==> src/rtl/fractal_sync_pkg.sv <==
// Shared types and helpers for the fractal sync node.
// SD_WIDTH sizes the back-routing source/destination mask.
package fractal_sync_pkg;

   localparam int unsigned SD_WIDTH = 4;

   typedef logic [SD_WIDTH-1:0] sd_t;

   function automatic int unsigned popcount_ports(input logic [31:0] vec);
      int unsigned cnt;
      cnt = 0;
      for (int i = 0; i < 32; i++) begin
         if (vec[i]) cnt++;
      end
      return cnt;
   endfunction

endpackage

==> src/rtl/fractal_sync_cnt_entry.sv <==
// One barrier entry: arrival counter, captured target and sticky SD mask.
// Target-mismatch detection is built only with FRACTAL_SYNC_CNT_RF_ERR_EN.
module fractal_sync_cnt_entry
   import fractal_sync_pkg::*;
#(
   parameter int unsigned N_PORTS   = 2,
   parameter int unsigned CNT_WIDTH = 4
) (
   input  logic                                clk_i,
   input  logic                                rst_ni,
   input  logic                                flush_i,
   input  logic [N_PORTS-1:0]                  hit_i,
   input  logic [N_PORTS-1:0][CNT_WIDTH-1:0]   tgt_i,
   input  sd_t  [N_PORTS-1:0]                  sd_i,
   output logic                                busy_o,
   output logic                                release_o,
   output sd_t                                 relSd_o,
   output logic [N_PORTS-1:0]                  err_o
);

   localparam int unsigned SUM_W = CNT_WIDTH + $clog2(N_PORTS + 1);

   logic [CNT_WIDTH-1:0] cnt_q, cnt_d;
   logic [CNT_WIDTH-1:0] tgt_q, tgt_d;
   sd_t                  sd_q, sd_d;

   logic [SUM_W-1:0]     arrivals;
   logic [SUM_W-1:0]     sum;
   logic [SUM_W-1:0]     effTgt;
   logic [CNT_WIDTH-1:0] firstTgt;
   logic [CNT_WIDTH-1:0] rawTgt;
   sd_t                  arriveSd;
   logic                 anyHit;

   // Walk ports high-to-low so the lowest-index arrival's target wins.
   always_comb begin
      arriveSd = '0;
      firstTgt = '0;
      for (int p = int'(N_PORTS) - 1; p >= 0; p--) begin
         if (hit_i[p]) begin
            arriveSd = arriveSd | sd_i[p];
            firstTgt = tgt_i[p];
         end
      end
   end

   assign anyHit    = |hit_i;
   assign arrivals  = SUM_W'(popcount_ports(32'(hit_i)));
   assign rawTgt    = (cnt_q == '0) ? firstTgt : tgt_q;
   assign effTgt    = (rawTgt == '0) ? SUM_W'(1) : SUM_W'(rawTgt);
   assign sum       = SUM_W'(cnt_q) + arrivals;
   assign release_o = anyHit && (sum >= effTgt);
   assign relSd_o   = sd_q | arriveSd;
   assign busy_o    = (cnt_q != '0);

   always_comb begin
      cnt_d = cnt_q;
      tgt_d = tgt_q;
      sd_d  = sd_q;
      if (flush_i || release_o) begin
         cnt_d = '0;
         tgt_d = '0;
         sd_d  = '0;
      end else if (anyHit) begin
         cnt_d = sum[CNT_WIDTH-1:0];
         sd_d  = sd_q | arriveSd;
         if (cnt_q == '0) tgt_d = firstTgt;
      end
   end

   always_ff @(posedge clk_i) begin
      if (!rst_ni) begin
         cnt_q <= '0;
         tgt_q <= '0;
         sd_q  <= '0;
      end else begin
         cnt_q <= cnt_d;
         tgt_q <= tgt_d;
         sd_q  <= sd_d;
      end
   end

`ifdef FRACTAL_SYNC_CNT_RF_ERR_EN
   // A fresh entry compares against the lowest port's target, so every differing port is flagged.
   always_comb begin
      err_o = '0;
      for (int p = 0; p < int'(N_PORTS); p++) begin
         err_o[p] = hit_i[p] && (tgt_i[p] != rawTgt);
      end
   end
`else
   assign err_o = '0;
`endif

endmodule

==> src/rtl/fractal_sync_cnt_rf.sv <==
// Multi-port counting barrier register file with sticky SD back-routing masks.
// Define FRACTAL_SYNC_CNT_RF_ERR_EN to build the target-mismatch flag on err_o.
module fractal_sync_cnt_rf
   import fractal_sync_pkg::*;
#(
   parameter int unsigned N_REGS    = 4,
   parameter int unsigned IDX_WIDTH = 2,
   parameter int unsigned N_PORTS   = 2,
   parameter int unsigned CNT_WIDTH = 4
) (
   input  logic                                clk_i,
   input  logic                                rst_ni,
   input  logic                                flush_i,
   input  logic [N_PORTS-1:0]                  arrive_i,
   input  logic [N_PORTS-1:0][IDX_WIDTH-1:0]   idx_i,
   input  logic [N_PORTS-1:0][CNT_WIDTH-1:0]   tgt_i,
   input  sd_t  [N_PORTS-1:0]                  sd_i,
   output logic [N_PORTS-1:0]                  present_o,
   output logic [N_PORTS-1:0]                  rel_o,
   output sd_t  [N_PORTS-1:0]                  rel_sd_o,
   output logic [N_PORTS-1:0]                  err_o
);

   localparam int unsigned SELW = (N_REGS > 1) ? $clog2(N_REGS) : 1;

   if ((2 ** IDX_WIDTH) < N_REGS) begin : gIdxCheck
      $fatal(1, "fractal_sync_cnt_rf: IDX_WIDTH too small for N_REGS");
   end

   logic [N_PORTS-1:0][SELW-1:0]    sel;
   logic [N_REGS-1:0][N_PORTS-1:0]  hit;
   logic [N_REGS-1:0][N_PORTS-1:0]  entryErr;
   logic [N_REGS-1:0]               entryBusy;
   logic [N_REGS-1:0]               entryRel;
   sd_t  [N_REGS-1:0]               entryRelSd;

   logic [N_PORTS-1:0]              rel_d, rel_q;
   sd_t  [N_PORTS-1:0]              relSd_d, relSd_q;
   logic                            unusedIdx;

   assign unusedIdx = ^idx_i;

   always_comb begin
      hit       = '0;
      present_o = '0;
      for (int p = 0; p < int'(N_PORTS); p++) begin
         sel[p] = idx_i[p][SELW-1:0];
         for (int e = 0; e < int'(N_REGS); e++) begin
            if (sel[p] == SELW'(e)) begin
               hit[e][p]    = arrive_i[p];
               present_o[p] = arrive_i[p] && entryBusy[e];
            end
         end
      end
   end

   for (genvar e = 0; e < N_REGS; e++) begin : gEntry
      fractal_sync_cnt_entry #(
         .N_PORTS   (N_PORTS),
         .CNT_WIDTH (CNT_WIDTH)
      ) uEntry (
         .clk_i     (clk_i),
         .rst_ni    (rst_ni),
         .flush_i   (flush_i),
         .hit_i     (hit[e]),
         .tgt_i     (tgt_i),
         .sd_i      (sd_i),
         .busy_o    (entryBusy[e]),
         .release_o (entryRel[e]),
         .relSd_o   (entryRelSd[e]),
         .err_o     (entryErr[e])
      );
   end

   // Each port hits at most one entry, so the OR-reduction routes that entry's release back.
   always_comb begin
      rel_d   = '0;
      relSd_d = '0;
      for (int p = 0; p < int'(N_PORTS); p++) begin
         for (int e = 0; e < int'(N_REGS); e++) begin
            if (hit[e][p] && entryRel[e]) begin
               rel_d[p]   = 1'b1;
               relSd_d[p] = entryRelSd[e];
            end
         end
      end
   end

   always_ff @(posedge clk_i) begin
      if (!rst_ni || flush_i) begin
         rel_q   <= '0;
         relSd_q <= '0;
      end else begin
         rel_q   <= rel_d;
         relSd_q <= relSd_d;
      end
   end

   assign rel_o    = rel_q;
   assign rel_sd_o = relSd_q;

`ifdef FRACTAL_SYNC_CNT_RF_ERR_EN
   logic [N_PORTS-1:0] err_d, err_q;

   always_comb begin
      err_d = '0;
      for (int e = 0; e < int'(N_REGS); e++) begin
         err_d = err_d | entryErr[e];
      end
   end

   always_ff @(posedge clk_i) begin
      if (!rst_ni || flush_i) begin
         err_q <= '0;
      end else begin
         err_q <= err_d;
      end
   end

   assign err_o = err_q;
`else
   logic unusedErr;
   assign unusedErr = ^entryErr;
   assign err_o     = '0;
`endif

endmodule

==> config.mk <==
export PLATFORM = ihp-sg13g2
export DESIGN_NAME = fractal_sync_cnt_rf
export DESIGN_NICKNAME = d
export VERILOG_FILES = /design/src/rtl/fractal_sync_pkg.sv /design/src/rtl/fractal_sync_cnt_entry.sv /design/src/rtl/fractal_sync_cnt_rf.sv
export SDC_FILE = /design/constraint.sdc
export NUM_CORES = 1
export LEC_CHECK = 0
export ABC_CLOCK_PERIOD_IN_PS = 3000
export BUFFER_PORTS_ARGS = -buffer_cell sg13g2_buf_2
export CORE_MARGIN = 20
export CORE_UTILIZATION = 60
export DETAILED_ROUTE_END_ITERATION = 7
export PLACE_DENSITY = 0.81
export SETUP_SLACK_MARGIN = 0.5
export SLEW_MARGIN = 40
export SYNTH_ARGS = -nofsm -noshare
export SYNTH_HDL_FRONTEND = slang
export SYNTH_SLANG_ARGS = --single-unit
==> constraint.sdc <==
create_clock -name clk_i -period 3 [get_ports clk_i]
set_input_delay 0.15 -clock clk_i [delete_from_list [all_inputs] [get_ports clk_i]]
set_output_delay 0.15 -clock clk_i [all_outputs]
set_load 0.02 [all_outputs]
**Word level (Yosys, flattened, before mapping)**

Cells that the tools add are included.

- Flip-flop bits (word level): 58
- Input bits: 25
- Output and inout port bits: 14
- Word-level logic and storage cells: 154

- $add $sub $neg: 8
- Magnitude comparators: 4
- Equal/unequal tests: 6
- Multiplexer cells: 64
- Bitwise operators: 9
- Reductions and logical operators: 48

Operators with widths:

| cell | count |
|---|---|
| 4-bit two-way mux | 32 |
| 4-bit logical NOT | 8 |
| 4-bit OR | 8 |
| 1-bit two-way mux | 28 |
| 4-bit by 6-bit adder with 6-bit output | 4 |
| 6-bit >= comparator | 4 |
| 6-bit two-way mux | 4 |
| 1-bit logical AND | 20 |
| 4-bit nonzero test | 4 |
| 2-bit OR reduction | 8 |
| 1-bit by 1-bit adder with 2-bit output (second input constant) | 4 |
| 2-bit == test (second input constant) | 4 |
| 1-bit logical OR | 5 |
| 2-bit by 1-bit == test with 1-bit output (second input constant) | 2 |
| 2-bit logical NOT | 2 |
| 1-bit logical NOT | 1 |
| 1-bit inverter | 1 |

**Depth between registers and ports, before layout**

Gate-level depths: netlist of the first run.

- Word-level depth: 14
- Mapped depth: 15
- Gate-level depth less buffers: 10

**By module**

A second synthesis of the first run with hierarchy kept.

- Cells, all modules: 590
- Area total of the unflattened synthesis: 8,324.5 sq um

By module, submodules not included:

| module | instances | cells an instance | area an instance (sq um) |
|---|---|---|---|
| fractal_sync_cnt_entry | 4 | 128 | 1,748.8 |
| fractal_sync_cnt_rf | 1 | 78 | 1,329.4 |

**Worst setup path before layout of the first run**

Ideal clock, no wire load.

- Path kind: input-to-reg
- From: input port arrive_i[0]
- To: register gEntry[0].uEntry.tgt_q[2]
- Library setup time: 0.133 ns
- Arrival: 1.641 ns
- Required time: 2.867 ns
- Setup slack: 1.227 ns
- Stages on the path: 14
- Buffers on the path: 4
- Cell sequence: buf_16 nor2b_2 buf_8 nand4_1 a21oi_2 and3_1 o21ai_1 a22oi_1 o21ai_1 or2_1 buf_8 o21ai_1 buf_8 a221oi_1

- Cells in the longest elaborated chain, start to end: 9
- Elaborated cells on any way between the ends: 14
- Classes of those cells: add/sub: 2; order compare: 1; mux: 6; reduce/logical: 5

Ends and longest elaborated chain:

| what | RTL line | source |
|---|---|---|
| start, declared | fractal_sync_cnt_rf.sv:14 | `input logic [N_PORTS-1:0] arrive_i,` |
| 1-bit two-way mux * | fractal_sync_cnt_rf.sv:49 | `if (sel[p] == SELW'(e)) begin` |
| 1-bit two-way mux or 4-bit two-way mux (tied branches) | fractal_sync_pkg.sv:13, fractal_sync_cnt_entry.sv:40 |  |
| 1-bit by 1-bit adder with 2-bit output or 4-bit two-way mux (tied branches) | fractal_sync_pkg.sv:13, fractal_sync_cnt_entry.sv:49 |  |
| 6-bit two-way mux or 4-bit logical NOT (tied branches) | fractal_sync_pkg.sv:13, fractal_sync_cnt_entry.sv:50 |  |
| 4-bit by 6-bit adder with 6-bit output or 4-bit two-way mux (tied branches) | fractal_sync_cnt_entry.sv:51, fractal_sync_cnt_entry.sv:50 |  |
| 6-bit >= comparator | fractal_sync_cnt_entry.sv:52 | `assign release_o = anyHit && (sum >= effTgt);` |
| 1-bit logical AND | fractal_sync_cnt_entry.sv:52 |  |
| 1-bit logical OR | fractal_sync_cnt_entry.sv:60 | `if (flush_i \|\| release_o) begin` |
| 2-bit OR reduction (no line) | -- |  |
| end signal, assigned | fractal_sync_cnt_entry.sv:78 | `tgt_q <= tgt_d;` |
| end, declared | fractal_sync_cnt_entry.sv:24 | `logic [CNT_WIDTH-1:0] tgt_q, tgt_d;` |

Every way passes the cells marked *; elsewhere a longest branch is shown, timed or not.
A chain may end at the register's enable or synchronous reset.

**Final worst setup path of the first run**

- From: input port idx_i[1] (netlist bit)
- To: register gEntry[2].uEntry.tgt_q[0]

- Cells in the longest elaborated chain, start to end: 10
- Elaborated cells on any way between the ends: 15
- Classes of those cells: add/sub: 2; order compare: 1; eq/ne: 1; mux: 6; reduce/logical: 5

Ends and longest elaborated chain:

| what | RTL line | source |
|---|---|---|
| start, declared | fractal_sync_cnt_rf.sv:15 | `input logic [N_PORTS-1:0][IDX_WIDTH-1:0] idx_i,` |
| 2-bit == test * | fractal_sync_cnt_rf.sv:49 |  |
| 1-bit two-way mux * | fractal_sync_cnt_rf.sv:49 |  |
| 1-bit two-way mux or 4-bit two-way mux (tied branches) | fractal_sync_pkg.sv:13, fractal_sync_cnt_entry.sv:40 |  |
| 1-bit by 1-bit adder with 2-bit output or 4-bit two-way mux (tied branches) | fractal_sync_pkg.sv:13, fractal_sync_cnt_entry.sv:49 |  |
| 6-bit two-way mux or 4-bit logical NOT (tied branches) | fractal_sync_pkg.sv:13, fractal_sync_cnt_entry.sv:50 |  |
| 4-bit by 6-bit adder with 6-bit output or 4-bit two-way mux (tied branches) | fractal_sync_cnt_entry.sv:51, fractal_sync_cnt_entry.sv:50 |  |
| 6-bit >= comparator | fractal_sync_cnt_entry.sv:52 |  |
| 1-bit logical AND | fractal_sync_cnt_entry.sv:52 |  |
| 1-bit logical OR | fractal_sync_cnt_entry.sv:60 |  |
| 2-bit OR reduction (no line) | -- |  |
| end signal, assigned | fractal_sync_cnt_entry.sv:78 |  |
| end, declared | fractal_sync_cnt_entry.sv:24 |  |

Marked as above.

==> results of run 1 <==
[layout by cell type (no fill, tap or decap), types with 2 or more instances in the layout]
cell type   n
dfrbpq_1   58
a21oi_1    39
xor2_1      3
and3_1      4
tielo       2
a221oi_1   33
nor2_1     47
buf_2      36
nor4_1      7
inv_1      33
nor2b_2     2
nand3_1    18
or4_1       8
nor4_2      2
and4_1      2
nor3_1     14
and2_1     15
xnor2_1    15
a22oi_1    22
o21ai_1    43
mux2_1      7
nor2_2      9
buf_8      16
nand3b_1    9
tiehi      58
nand4_1    21
a21o_1     11
or3_1       5
nand2_1    37
mux4_1      3
a21oi_2     3
nor3_2      5
buf_1      38
nand2b_1   24
nor2b_1    14
or2_1      12
[power groups by stage]
stage / clock [µW] / combinational, µW / sequential [µW]
2_1_floorplan: 0 / 196 / 1080
4_1_cts: 666 / 233 / 1070
3_3_place_gp: 0 / 227 / 1080
6_report: 656 / 240 / 1070
5_1_grt: 707 / 263 / 1070
3_5_place_dp: 0 / 232 / 1080
[kinds of logic after synthesis]
family          after synthesis
flops                        58
xor+xnor                     18
simple gates                255
other cells                   2
compound gates              152
buf+inv                      88
mux                          10
[path summary, 6_finish.rpt]
kind                        startpoint                        end  slack (ns)  cells past startpoint
max                           idx_i[1]  gEntry[2].uEntry.tgt_q[0]        0.69                     13
min                        arrive_i[0]                   rel_o[0]        0.04                      3
max reg2reg  gEntry[2].uEntry.cnt_q[0]  gEntry[2].uEntry.tgt_q[0]        0.75                     10
min reg2reg  gEntry[2].uEntry.tgt_q[2]  gEntry[2].uEntry.tgt_q[2]        0.31                      2
[through the flow]
step                      hold WS [ns]  total power [µW]  setup WS (ns)  instances  cell area, µm²
final                           0.0443              1970          0.691        678            9040
after global routing            0.0217              2040          0.540        678            9040
after CTS                       0.0350              1970          0.752        678            9040
after detailed placement         0.303              1320          0.392        655            8610
after global placement           0.299              1310          0.469        655            8610
after floorplan                  0.263              1280           1.23        641            8790
[registers in the layout, indices dropped and copies added (netlist names)]
signal	count
gEntry.uEntry.cnt_q	16
gEntry.uEntry.sd_q	16
gEntry.uEntry.tgt_q	16
rel_sd_o	8
rel_o	2
[layer usage]
| metal | wire, µm | vias up |
|---|---|---|
| Metal5 | 2 | - |
| Metal4 | 1350 | 2 |
| Metal3 | 7630 | 251 |
| Metal2 | 8620 | 2126 |
| Metal1 | - | 2256 |
[critical path, delay by kind of cell]
family	cells	cell delay (ns)
AO/OA/AOI/OAI	4	0.68
AND/OR/NAND/NOR	4	0.75
buffers and inverters	4	0.71
XOR/XNOR	1	0.24
[area by class of cell]
type                       count  area share
inverter                      28      0.0171
tie                           60      0.0482
sequential                    58       0.314
clock buffer                  17      0.0434
multi-input combinational    435       0.507
clock inverter                 6     0.00361
timing repair buffer          74      0.0667
==> results, run 1 <==
- For this run, the leading register cell type out of synthesis is dfrbpq_1.
- In the finished design, the share of the clock period the worst path needs comes to 0.770.
- Synthesis handed over a netlist of between 500 and 600 instances.
- The initial antenna violation count is 0.
- The global-route wire length before repair is approximately 28000 µm.
- The net switching component of the power is around 410 µW.
- The internal power is between 1500 and 2000 µW.
- The cell repeated most along the worst path is buf_1.
- The half-perimeter wire length of the detailed placement result is between 10000 and 15000 µm.
- The antenna diode count is 0.
- The multiplexer fraction of the synthesized cell area is 0.0288.
- The dominant combinational cell family by area after synthesis is simple AND/OR/NAND/NOR gates.
- The detail route stage leaves a number of antenna-violating nets equal to 0.
- The setup path with the least slack is of type input pin to register.
- The hold violation count in the final report is 0.
- The largest single stage delay on the critical path is ~0.29 ns.
- The worst-case IR drop observed on VDD is 2.75 mV.
- The die extent in y is ~160 µm.
- The number of clock sinks is 58.
- Counting the fill cells in the layout gives about 700.
- For the worst setup path, the data required time is about 3.2 ns.
- The pin count of the biggest net entering global routing is 17.
- The detailed-route vias per instance is between 6 and 7.
- In the routed design, unresolved DRC markers number 0.
- Counting along the longest clock path gives a buffer depth of 2.
- Of the total synthesized cell area, the portion taken by XOR and XNOR cells is 0.0312.
- The clock slew at the register clock pins of the worst setup and hold paths is about 0.030 ns.
- For this configuration, the core starts out at a cell density of 0.628.
- The max-fanout violation count is 1.
- Of the total synthesized cell area, the portion taken by AND, OR, NAND and NOR gates is 0.289.
- In the final layout, the share of cells above drive strength 1 is 0.112.
- The sequential share of power is 0.545.
- The combined area of all synthesized cells is approximately 0.0084 mm².
- The slowest stage of the critical path belongs to the cell or4_1.
- The biggest area contributor in the post-synthesis netlist is dfrbpq_1.
- The clock root buffer is buf_4.
- The number of setup buffers added after CTS is 0.
- The worst-case headroom to the max-slew limit is 0.792.
- The synthesis-to-layout area growth is 7.93%.
- In this run the number of H-tree levels came out at 4.
- The die covers between 0.02 and 0.03 mm².
- Of all nets on the critical path, the largest fanout is 8.
- Across the run, the number of max-cap violations was 0.
- The max-slew violation count was 0.
- The number of warning messages in the yosys log is 1.
- The post-synthesis register bit count is 58.
- In the global route stage, Metal3 resource usage came out at 0.151.
- The maximum frequency from static timing analysis is ~430 MHz.
- The path class of the lowest-slack min-delay path is input pin to register.
- The floorplan step defined a core boundary enclosing 0.0133 mm².
- Global routing finished with a remaining overflow of 0.
- The global-route total usage across every layer is 0.0995.
- Metal2 is the most crowded layer.
- The sequential standard cell area is ~0.0028 mm².
- The routing usage on Metal4 is 0.00204.
- The TritonCTS clock tree is done.
- The share of power burned in the clock network is 0.333.
- The transition time at the pin with the least slew margin is ~0.52 ns.
- The number of buffers inserted by port buffering is 36.
- Each instance of the synthesized netlist takes up on average approximately 14 µm².
- The first detailed-routing pass took 5 iterations.
- The arrival time at the worst endpoint is roughly 2.5 ns.
- The clock period could shrink to roughly 2.3 ns.
- The via count of the first global-routing pass came to 4447.
- Setup violations remaining at the end of the flow were counted as 0.
- Summed over all cells, the static leakage comes to between 0.3 and 0.4 µW.
- The number of clock buffers added by TritonCTS is 17.
- The largest clock skew in the final design is approximately 0.0035 ns.
- The flow inserted 0 tap cells.
- The total vias in the final route is about 4600.
- The number of gates resized after CTS is 0.
- The sequential area share after synthesis is 0.339.
- The global routing usage on Metal2 is 0.258.
- The placement row count is 30.
- For the worst-skew pair, the clock arrives at the later sink with an insertion delay of ~0.34 ns.
- The quantity of hold-fixing buffers added after cts is 0.
- The multi-input combinational cells in the finished layout cover a total of roughly 0.0046 mm².
- The worst setup path is captured at a register.
- After synthesis, the netlist uses 40 different library cells.
- After detailed routing, the average wire length per cell comes to around 26 µm.
- The part of the total power dissipated in combinational logic is 0.122.
- The detailed router finished its first iteration with approximately 380 violations.
- The count of nets after finishing is between 600 and 700.
- Setup total negative slack on the finished layout was measured at 0 ns.
- Pin placement for this block handled 39 I/O pins.
- The share of the synthesized area in compound gates (AO/OA/AOI/OAI) is 0.198.
- The post-detailed-routing wire length is approximately 18000 µm.
- By count the netlist is led by 58 x dfrbpq_1, 47 x nor2_1, 43 x o21ai_1.
- The startpoint class of the critical path is an input pin.
- The final RePlAce weighted congestion is ~0.50.
- The utilization after layout is 0.678.
- The signal on the critical path passes through buf_2 > buf_1 > nand3b_1 > buf_1 > nor2_2 > o21ai_1 > xnor2_1 > a21o_2 > a221oi_1 > or4_1 > o21ai_1 > buf_1 > nor2_1.
- The checks that failed: fanout limit.
- From left edge to right edge, the die measures 158 µm.
- The top cell type's share of synthesized area is 0.339.
- After synthesis, the cell types taking the most area are dfrbpq_1 34%, a221oi_1 5.7%, o21ai_1 4.7%.
- Setup repair after global routing left no endpoint under its margin.
- The run finished, with violations left.
- In the post-synthesis netlist, the cell with the most instances is dfrbpq_1.
- Of the total power, the share spent switching nets is 0.206.
- The power density relative to cell area is 218 mW/mm².
Power figures use the tool's default switching activity.
==> inputs of run 2 (changes only) <==
--- a/config.mk
+++ b/config.mk
@@ -5,7 +5,7 @@
 export SDC_FILE = /design/constraint.sdc
 export NUM_CORES = 1
 export LEC_CHECK = 0
-export ABC_CLOCK_PERIOD_IN_PS = 3000
+export ABC_CLOCK_PERIOD_IN_PS = 2400
 export BUFFER_PORTS_ARGS = -buffer_cell sg13g2_buf_2
 export CORE_MARGIN = 20
 export CORE_UTILIZATION = 60
==> constraint.sdc (replaced) <==
create_clock -name clk_i -period 2.4 [get_ports clk_i]
set_input_delay 0.12 -clock clk_i [delete_from_list [all_inputs] [get_ports clk_i]]
set_output_delay 0.12 -clock clk_i [all_outputs]
set_load 0.02 [all_outputs]
==> run 2 against run 1 <==
Net effect:
- the run still ends with fanout limit unresolved
- design area up 8.0%
- first-iteration DRC count rose by 26%
- setup slack got worse by 0.27 ns
- wire length rose by 10%
- flip-flop and latch count did not move
- sequential power rose by 25%
- critical endpoint is now rel_sd_o[1]
- core utilization grew 5.4 points
- critical path depth is 1 lower
- total power increased by 29%
- die area unchanged
==> results, run 2 (synthesized netlist as in run 1, its figures left out) <==
- The final critical-path required period is 1.98 ns.
- The top layer reached by signal wires is Metal5 (unchanged).
- The path class of the lowest-slack min-delay path is input pin to register (unchanged).
- The global-route wire length before repair is 29000 µm (was 28000 µm).
- The maximum clock insertion buffer count was 2 (unchanged).
- The endpoint of the worst-slack reg-to-reg timing path is rel_sd_o[1] (was gEntry[2].uEntry.tgt_q[0]).
- The die extent in y was 158 µm (unchanged).
- The count of nets after finishing is 755 (was 699).
- The worst setup path category is register to register (was input pin to register).
- The worst-case register-to-register setup slack is 0.42 ns (was 0.75 ns).
- The post-detailed-routing wire length is 19400 µm (was 17600 µm).
- The number of iterations in the first detailed-routing pass is 4 (was 5).
- The global-route total usage across every layer is 0.102 (was 0.0995).
- The antenna diode count is 0 (unchanged).
- Registers with the most flip-flops: gEntry.uEntry.cnt_q: 16 flops, gEntry.uEntry.sd_q: 16 flops, gEntry.uEntry.tgt_q: 16 flops (unchanged).
- The number of setup violations in the final report is 0 (unchanged).
- The startpoint class of the critical path is a register (was input pin).
- The max-fanout violation count is 1 (unchanged).
- The number of fill cells in the layout is 629 (was 691).
- The worst reg2reg path depth was 12 (was 10).
- The leakage power figure came to 0.280 µW (was 0.307 µW).
- The number of buffers inserted by port buffering is 36 (unchanged).
- The clock slew at the register clock pins of the worst setup and hold paths came to 0.03 ns (about the same).
- The pin count of the biggest net entering global routing came to 17 (unchanged).
- The Metal4 layer wire length in the routed design is 1860 µm (was 1350 µm).
- The power density relative to cell area is 260 mW/mm² (was 218 mW/mm²).
- The arrival time at the worst endpoint is 2.18 ns (was 2.53 ns).
- Ordered list of cells on the worst path: or4_1 > buf_8 > a221oi_1 > a221oi_1 > a221oi_1 > a22oi_1 > nand4_1 > nand4_1 > buf_2 > nor3_2 > nand2b_1 > nand4_1 (was buf_2 > buf_1 > nand3b_1 > buf_1 > nor2_2 > o21ai_1 > xnor2_1 > a21o_2 > a221oi_1 > or4_1 > o21ai_1 > buf_1 > nor2_1).
- The final RePlAce weighted congestion is 0.482 (was 0.500).
- The slowest library cell on the worst path is or4_1 (unchanged).
- The quantity of hold-fixing buffers added after cts is 0 (unchanged).
- Violations in the final reports: fanout limit (unchanged).
- The number of remaining DRC errors came to 0 (unchanged).
- The utilization after layout came to 0.732 (was 0.678).
- The placement row count is 30 (unchanged).
- The TritonCTS clock tree is done (unchanged).
- The via count of the first global-routing pass came to 4537 (was 4447).
- The library cell used most frequently in the layout, excluding fill and tap cells, is buf_1.
- The aggregate global routing overflow came to 0 (unchanged).
- The level count of the clock H-tree is 4 (unchanged).
- The hold violation count in the final report is 0 (unchanged).
- The largest clock skew in the final design is 0.00749 ns (was 0.00355 ns).
- The detailed-route vias per instance is 6.87 (was 6.84).
- The fraction of layout instances using a drive strength above 1 is 0.187 (was 0.112).
- The clock buffer count from CTS came to 17 (unchanged).
- The die width was 158 µm (unchanged).
- The worst-case headroom to the max-slew limit came to 0.818 (was 0.792).
- The total die area is 0.0250 mm² (unchanged).
- The initial antenna violation count was 0 (unchanged).
- The post-route clock period utilization is 0.824.
- The source-to-sink clock delay at the later pin of the worst-skew pair came to 0.33 ns (was 0.34 ns).
- The initial standard-cell utilization of the core is 0.628 (unchanged).
- The sequential standard cell area is 0.00286 mm² (was 0.00284 mm²).
- The number of clock sinks came to 58 (unchanged).
- The clock root buffer is buf_4 (unchanged).
- The total vias in the final route is 5045 (was 4635).
- The half-perimeter wire length of the detailed placement result is 13900 µm (was 13800 µm).
- The transition time at the pin with the least slew margin came to 0.457 ns (was 0.521 ns).
- The total length of routed Metal3 wires is 8170 µm (was 7630 µm).
- The final antenna-violating net count is 0 (unchanged).
- Commonest cells after routing, fill and taps aside: 65 x buf_1, 58 x tiehi, 52 x buf_2 (was 58 x dfrbpq_1, 58 x tiehi, 47 x nor2_1).
- The largest delay contributor family on the critical path is simple AND/OR/NAND/NOR gates (unchanged).
- The destination of the worst hold path is gEntry[0].uEntry.sd_q[3] (was rel_o[0]).
- The total core area came to 0.0133 mm² (unchanged).
- Result of the run: complete, but fails checks (unchanged).
- The startpoint of the worst register-to-register path is gEntry[1].uEntry.cnt_q[0] (was gEntry[2].uEntry.cnt_q[0]).
- The maximum frequency from static timing analysis is slightly above 500 MHz.
- Unrepaired setup endpoints after global routing: yes (was no).
- The Metal2 layer wirelength in the final routing is 9370 µm (was 8620 µm).
- The final total negative setup slack was 0 ns (unchanged).
- The wire length per cell after detailed routing was 26.5 µm (was 26.0 µm).
- The hold path startpoint is sd_i[7] (was arrive_i[0]).
- The critical-path maximum fanout came to 6 (was 8).
- The highest cell delay on the worst timing path is 0.27 ns (was 0.29 ns).
- The number of cells traversed by the worst hold path is 3 (unchanged).
- The number of violations of the max-capacitance limit was 0 (unchanged).
- The total I/O pin count was 39 (unchanged).
- The data required time at the worst endpoint came to 2.60 ns (was 3.22 ns).
- The worst path buffer plus inverter count is 2 (was 4).
- The kind of capture point of the worst setup path is a register (unchanged).
- The number of well taps is 0 (unchanged).
- The max-slew violation count was 0 (unchanged).
- The detailed router's first-iteration violation count is 476 (was 379).
- The worst-case vdd ir drop was 4.53 mV (was 2.75 mV).
- The synthesis-to-layout area growth is 16.5% (was 7.93%).
- The multi-input logic area was 0.00468 mm² (was 0.00458 mm²).
==> run 2: cell types whose count changed in the layout (fill, tap and decap cells not counted), moves of 8 or more <==
cell and delta:
buf_1 +27, nor2_1 -9, buf_2 +16, dfrbpq_2 +11, dfrbpq_1 -11, nor2_2 +9, buf_8 +8
==> run 2: power breakdown <==
| group | switching, µW | total (µW) | internal, µW |
|---|---|---|---|
| registers | 7.62 | 1340 | 1340 |
| logic | 216 | 364 | 148 |
| clock network | 319 | 828 | 509 |
| total | 542 | 2540 | 1990 |
==> run 2: what timing repair did <==
item,CTS,global route
pin swaps,16,48
setup endpoints to repair,46,58
resized for setup,11,45
gates cloned,0,0
setup buffers,15,32
==> run 2: tightest hold or removal path, stage by stage <==
cell and delay (ns):
buf_2 0.09, nand2_1 0.05, a21oi_1 0.06
==> run 2: how the worst max path moves through the flow <==
stage                     depth (start not counted)                         to  slack (ns)                 startpoint
after floorplan                                  11                rel_sd_o[6]        0.65  gEntry[3].uEntry.cnt_q[0]
after global placement                           12  gEntry[2].uEntry.tgt_q[1]        0.11                   idx_i[3]
after detailed placement                         12  gEntry[2].uEntry.tgt_q[1]        0.08                   idx_i[3]
after CTS                                        12  gEntry[0].uEntry.tgt_q[0]        0.49  gEntry[0].uEntry.cnt_q[0]
after global routing                             11  gEntry[1].uEntry.tgt_q[2]        0.30  gEntry[1].uEntry.cnt_q[0]
final                                            12                rel_sd_o[1]        0.42  gEntry[1].uEntry.cnt_q[0]
==> run 2: metrics by stage <==
| step | std cells | cell area, µm² | hold WS (ns) | setup slack (ns) | total power (µW) |
|---|---|---|---|---|---|
| after floorplan | 641 | 8790 | 0.233 | 0.647 | 1600 |
| after global placement | 664 | 8680 | 0.294 | 0.112 | 1640 |
| after detailed placement | 664 | 8680 | 0.300 | 0.0808 | 1650 |
| after CTS | 702 | 9280 | 0.00942 | 0.487 | 2490 |
| after global routing | 734 | 9760 | 0.0150 | 0.304 | 2610 |
| final | 734 | 9760 | 0.0200 | 0.422 | 2540 |
==> run 2: layer usage <==
| layer | GRT usage | vias to the layer above |
|---|---|---|
| Metal5 | 0 | - |
| Metal4 | 0.00557 | 2 |
| Metal3 | 0.153 | 355 |
| Metal2 | 0.261 | 2328 |
| Metal1 | - | 2360 |
==> run 2: area by class of cell <==
class / count / share of cell area
Inverter: 28 / 0.0158
Sequential cell: 58 / 0.293
Clock buffer: 17 / 0.0402
Clock inverter: 6 / 0.00335
Multi-Input combinational cell: 435 / 0.479
Timing Repair Buffer: 130 / 0.123
Tie cell: 60 / 0.0446
==> inputs of run 3 (changes only) <==
--- a/config.mk
+++ b/config.mk
@@ -5,12 +5,13 @@
 export SDC_FILE = /design/constraint.sdc
 export NUM_CORES = 1
 export LEC_CHECK = 0
-export ABC_CLOCK_PERIOD_IN_PS = 2400
+export ABC_AREA = 1
+export ABC_CLOCK_PERIOD_IN_PS = 1800
 export BUFFER_PORTS_ARGS = -buffer_cell sg13g2_buf_2
 export CORE_MARGIN = 20
-export CORE_UTILIZATION = 60
+export CORE_UTILIZATION = 54
 export DETAILED_ROUTE_END_ITERATION = 7
-export PLACE_DENSITY = 0.81
+export PLACE_DENSITY = 0.78
 export SETUP_SLACK_MARGIN = 0.5
 export SLEW_MARGIN = 40
 export SYNTH_ARGS = -nofsm -noshare
==> constraint.sdc (replaced) <==
create_clock -name clk_i -period 1.8 [get_ports clk_i]
set_input_delay 0.09 -clock clk_i [delete_from_list [all_inputs] [get_ports clk_i]]
set_output_delay 0.09 -clock clk_i [all_outputs]
set_load 0.02 [all_outputs]
==> run 3 against run 2 <==
Net effect:
- the flow still finishes with violations (fanout limit)
- synthesized area is 17% lower
- total power increased by 33%
- die area down 6.0%
- clock-buffer cell count rose by 9
- hold slack lost 0.0077 ns
- sequential power grew 33%
- wire length shrank 21%
- cell count decreased by 1.4%
- global-route usage shrank 1.4 points
- critical path type unchanged
- fmax is 22% higher
==> results, run 3 <==
- The wire length per cell after detailed routing is 21.3 µm (was 26.5 µm).
- The path class of the lowest-slack min-delay path is input pin to register (unchanged).
- The transition time at the pin with the least slew margin is 0.267 ns (was 0.457 ns).
- The max-slew violation count is 0 (unchanged).
- The die extent in y was 153 µm (was 158 µm).
- Most common library cells after synthesis: 134 x nand2_1, 58 x dfrbpq_1, 58 x nor2_1 (was 58 x dfrbpq_1, 47 x nor2_1, 43 x o21ai_1).
- The maximum frequency from static timing analysis is 616 MHz (was 505 MHz).
- Violations in the final reports: fanout limit (unchanged).
- The mean cell area of the mapped netlist came to 13.3 µm² (was 14.4 µm²).
- The total die area was 0.0235 mm² (was 0.0250 mm²).
- The detailed router's first-iteration violation count is 284 (was 476).
- The most common cell in the synthesized netlist is nand2_1 (was dfrbpq_1).
- The biggest area consumer among synthesized cells was dfrbpq_1 (unchanged).
- The hold violation count in the final report is 0 (unchanged).
- The slowest library cell on the worst path was dfrbpq_2 (was or4_1).
- The minimum setup slack in the final design was 0.177 ns (was 0.422 ns).
- The flip-flop cell with the highest count after synthesis was dfrbpq_1 (unchanged).
- The antenna diode count was 0 (unchanged).
- The clock buffer count from CTS came to 17 (unchanged).
- The power density relative to cell area is 366 mW/mm² (was 260 mW/mm²).
- The cell area reported after detailed placement is 0.00767 mm² (was 0.00868 mm²).
- The die width is 153 µm (was 158 µm).
- The critical-path maximum fanout is 4 (was 6).
- The placement row count came to 29 (was 30).
- The part of the total power dissipated in combinational logic was 0.129 (was 0.144).
- The global-route wire length before repair was 23400 µm (was 29000 µm).
- Result of the run: complete, but fails checks (unchanged).
- The leakage power figure is 0.260 µW (was 0.280 µW).
- The worst setup path endpoint is gEntry[2].uEntry.tgt_q[0] (was rel_sd_o[1]).
- The via count of the first global-routing pass is 3829 (was 4537).
- The total length of routed Metal3 wires is 6770 µm (was 8170 µm).
- The count of nets after finishing is 736 (was 755).
- Ordered list of cells on the worst path: nor2_2 > nand3_1 > nor2_2 > nand2_2 > buf_1 > buf_1 > buf_1 > buf_1 > buf_1 > buf_1 > buf_1 > buf_1 > buf_1 > buf_1 > buf_1 > buf_1 > a21oi_2 (was or4_1 > buf_8 > a221oi_1 > a221oi_1 > a221oi_1 > a22oi_1 > nand4_1 > nand4_1 > buf_2 > nor3_2 > nand2b_1 > nand4_1).
- The combined area of all synthesized cells is 0.00694 mm² (was 0.00837 mm²).
- The origin of the worst setup path is gEntry[2].uEntry.cnt_q[0] (was gEntry[1].uEntry.cnt_q[0]).
- The source-to-sink clock delay at the later pin of the worst-skew pair is 0.33 ns (about the same).
- The number of instances in the synthesized netlist was 522 (was 583).
- The net switching share of the total power is 0.202 (was 0.214).
- The total vias in the final route is 4067 (was 5045).
- The TritonCTS clock tree is done (unchanged).
- The number of well taps is 0 (unchanged).
- The internal power came to 2680 µW (was 1990 µW).
- The worst reg2reg path depth is 17 (was 12).
- The endpoint of the worst-slack reg-to-reg timing path was gEntry[2].uEntry.tgt_q[0] (was rel_sd_o[1]).
- The final instance area is 0.00918 mm² (was 0.00976 mm²).
- The post-detailed-routing wire length was 15400 µm (was 19400 µm).
- The post-route clock period utilization is 0.901 (was 0.824).
- The worst setup path category is register to register (unchanged).
- The count of unique library cells instantiated by Yosys is 29 (was 40).
- The level count of the clock H-tree is 4 (unchanged).
- The clock root buffer is buf_4 (unchanged).
- The kind of capture point of the worst setup path is a register (unchanged).
- The share of power burned in the clock network is 0.340 (was 0.327).
- The largest clock skew in the final design is 0.00826 ns (was 0.00749 ns).
- The quantity of hold-fixing buffers added after cts is 0 (unchanged).
- The max-fanout violation count was 1 (unchanged).
- The data required time at the worst endpoint is 2.01 ns (was 2.60 ns).
- The startpoint class of the critical path is a register (unchanged).
- The number of setup violations in the final report is 0 (unchanged).
- The fraction of layout instances using a drive strength above 1 was 0.305 (was 0.187).
- The arrival time at the worst endpoint is 1.84 ns (was 2.18 ns).
- The highest cell delay on the worst timing path is 0.19 ns (was 0.27 ns).
- The clock slew at the register clock pins of the worst setup and hold paths came to 0.03 ns (about the same).
- The initial antenna violation count is 0 (unchanged).
- The top cell type's share of synthesized area is 0.410 (was 0.339).
- The number of violations of the max-capacitance limit is 0 (unchanged).
- Cells taking the most area after synthesis: dfrbpq_1 41%, nand2_1 14%, nor2_1 6.1% (was dfrbpq_1 34%, a221oi_1 5.7%, o21ai_1 4.7%).
- The pre-CTS worst setup slack is 0.0546 ns (was 0.0808 ns).
- The initial standard-cell utilization of the core is 0.561 (was 0.628).
- The number of buffers inserted by port buffering is 36 (unchanged).
- The Metal4 layer wire length in the routed design is 1090 µm (was 1860 µm).
- The sequential area share after synthesis came to 0.410 (was 0.339).
- The worst-case headroom to the max-slew limit is 0.893 (was 0.818).
- The maximum clock insertion buffer count is 2 (unchanged).
- Unrepaired setup endpoints after global routing: yes (unchanged).
- The worst-case vdd ir drop is 5.32 mV (was 4.53 mV).
- The pin count of the biggest net entering global routing is 17 (unchanged).
- Commonest cells after routing, fill and taps aside: 105 x nand2_1, 87 x buf_1, 58 x tiehi (was 65 x buf_1, 58 x tiehi, 52 x buf_2).
- The Metal2 layer wirelength in the final routing is 7540 µm (was 9370 µm).
- The final RePlAce weighted congestion is 0.522 (was 0.482).
- The startpoint of the worst register-to-register path was gEntry[2].uEntry.cnt_q[0] (was gEntry[1].uEntry.cnt_q[0]).
- The worst-case register-to-register setup slack is 0.18 ns (was 0.42 ns).
- The synthesis-to-layout area growth came to 32.3% (was 16.5%).
- The final critical-path required period is 1.62 ns (was 1.98 ns).
- The half-perimeter wire length of the detailed placement result is 11000 µm (was 13900 µm).
- Counting stages on the worst path, the most repeated cell is buf_1.
- The number of warning messages in the yosys log is 1 (unchanged).
- The sequential share of power was 0.530 (about the same).
- The most common cell after layout, fill and taps aside is nand2_1 (was buf_1).
- The detailed-route vias per instance is 5.62 (was 6.87).
- The total core area is 0.0124 mm² (was 0.0133 mm²).
- The total I/O pin count is 39 (unchanged).
- The net switching component of the power is 679 µW (was 542 µW).
- The number of iterations in the first detailed-routing pass was 4 (unchanged).
- The number of clock sinks is 58 (unchanged).
- The final total negative setup slack is 0 ns (unchanged).
- Registers with the most flip-flops: gEntry.uEntry.cnt_q: 16 flops, gEntry.uEntry.sd_q: 16 flops, gEntry.uEntry.tgt_q: 16 flops (unchanged).
- The aggregate global routing overflow is 0 (unchanged).
- The final antenna-violating net count was 0 (unchanged).
- The post-synthesis register bit count is 58 (unchanged).
- The number of remaining DRC errors is 0 (unchanged).
- The global-route total usage across every layer is 0.0875 (was 0.102).
==> run 3: power groups by stage <==
stage | combinational [µW] | sequential (µW) | clock [µW]
2_1_floorplan | 252 | 1800 | 0
3_3_place_gp | 303 | 1800 | 0
3_5_place_dp | 310 | 1800 | 0
4_1_cts | 401 | 1780 | 1170
5_1_grt | 471 | 1780 | 1230
6_report | 435 | 1780 | 1140
==> run 3: how the worst min path moves through the flow <==
stage	to	cells after the start	from
after detailed placement	gEntry[2].uEntry.tgt_q[3]	2	gEntry[2].uEntry.tgt_q[3]
after floorplan	rel_sd_o[0]	2	flush_i
final	rel_sd_o[2]	3	flush_i
after CTS	rel_sd_o[2]	3	flush_i
after global placement	gEntry[3].uEntry.tgt_q[1]	2	gEntry[3].uEntry.tgt_q[1]
after global routing	rel_sd_o[2]	3	flush_i
==> run 3: layout make-up <==
type	count	area, µm²
Clock buffer	26	457
Clock inverter	6	32.7
Fill cell	578	3190
Inverter	51	296
Multi-Input combinational cell	387	3820
Sequential cell	58	2860
Tie cell	60	435
Timing Repair Buffer	136	1280
==> run 3: stage by stage <==
step	hold slack [ns]	utilization	power, µW	instances
after floorplan	0.243	-	2050	580
after global placement	0.291	0.621	2100	623
after detailed placement	0.294	0.621	2110	623
after CTS	0.000637	0.723	3350	703
after global routing	0.00791	0.742	3480	724
final	0.0123	0.742	3360	724
==> run 3: timing repair <==
item	in CTS	in global routing
setup endpoints to repair	60	60
pin swaps	28	15
resized for setup	89	24
endpoints found under the hold margin	0	0
setup buffers	48	21
==> run 3: cell families (layout without fill, tap and decap cells) <==
family | Yosys count | after routing | share of synthesized area
buffers and inverters | 75 | 219 | 0.0894
flip-flops | 58 | 58 | 0.410
XOR/XNOR | 17 | 17 | 0.0356
AND/OR/NAND/NOR | 289 | 289 | 0.337
other | 2 | 60 | 0.00209
AO/OA/AOI/OAI | 81 | 81 | 0.126
==> run 3: per-layer routing <==
metal   GRT usage  share of wire
Metal2      0.216           0.49
Metal3      0.139           0.44
Metal4    0.00408          0.071
Metal5          0              0
==> run 3: worst max-delay path: cells and delay by family (launching register included) <==
| kind | cells | cell delay, ns |
|---|---|---|
| AND/OR/NAND/NOR | 4 | 0.45 |
| flip-flops | 1 | 0.19 |
| buffers and inverters | 12 | 0.79 |
| AO/OA/AOI/OAI | 1 | 0.06 |
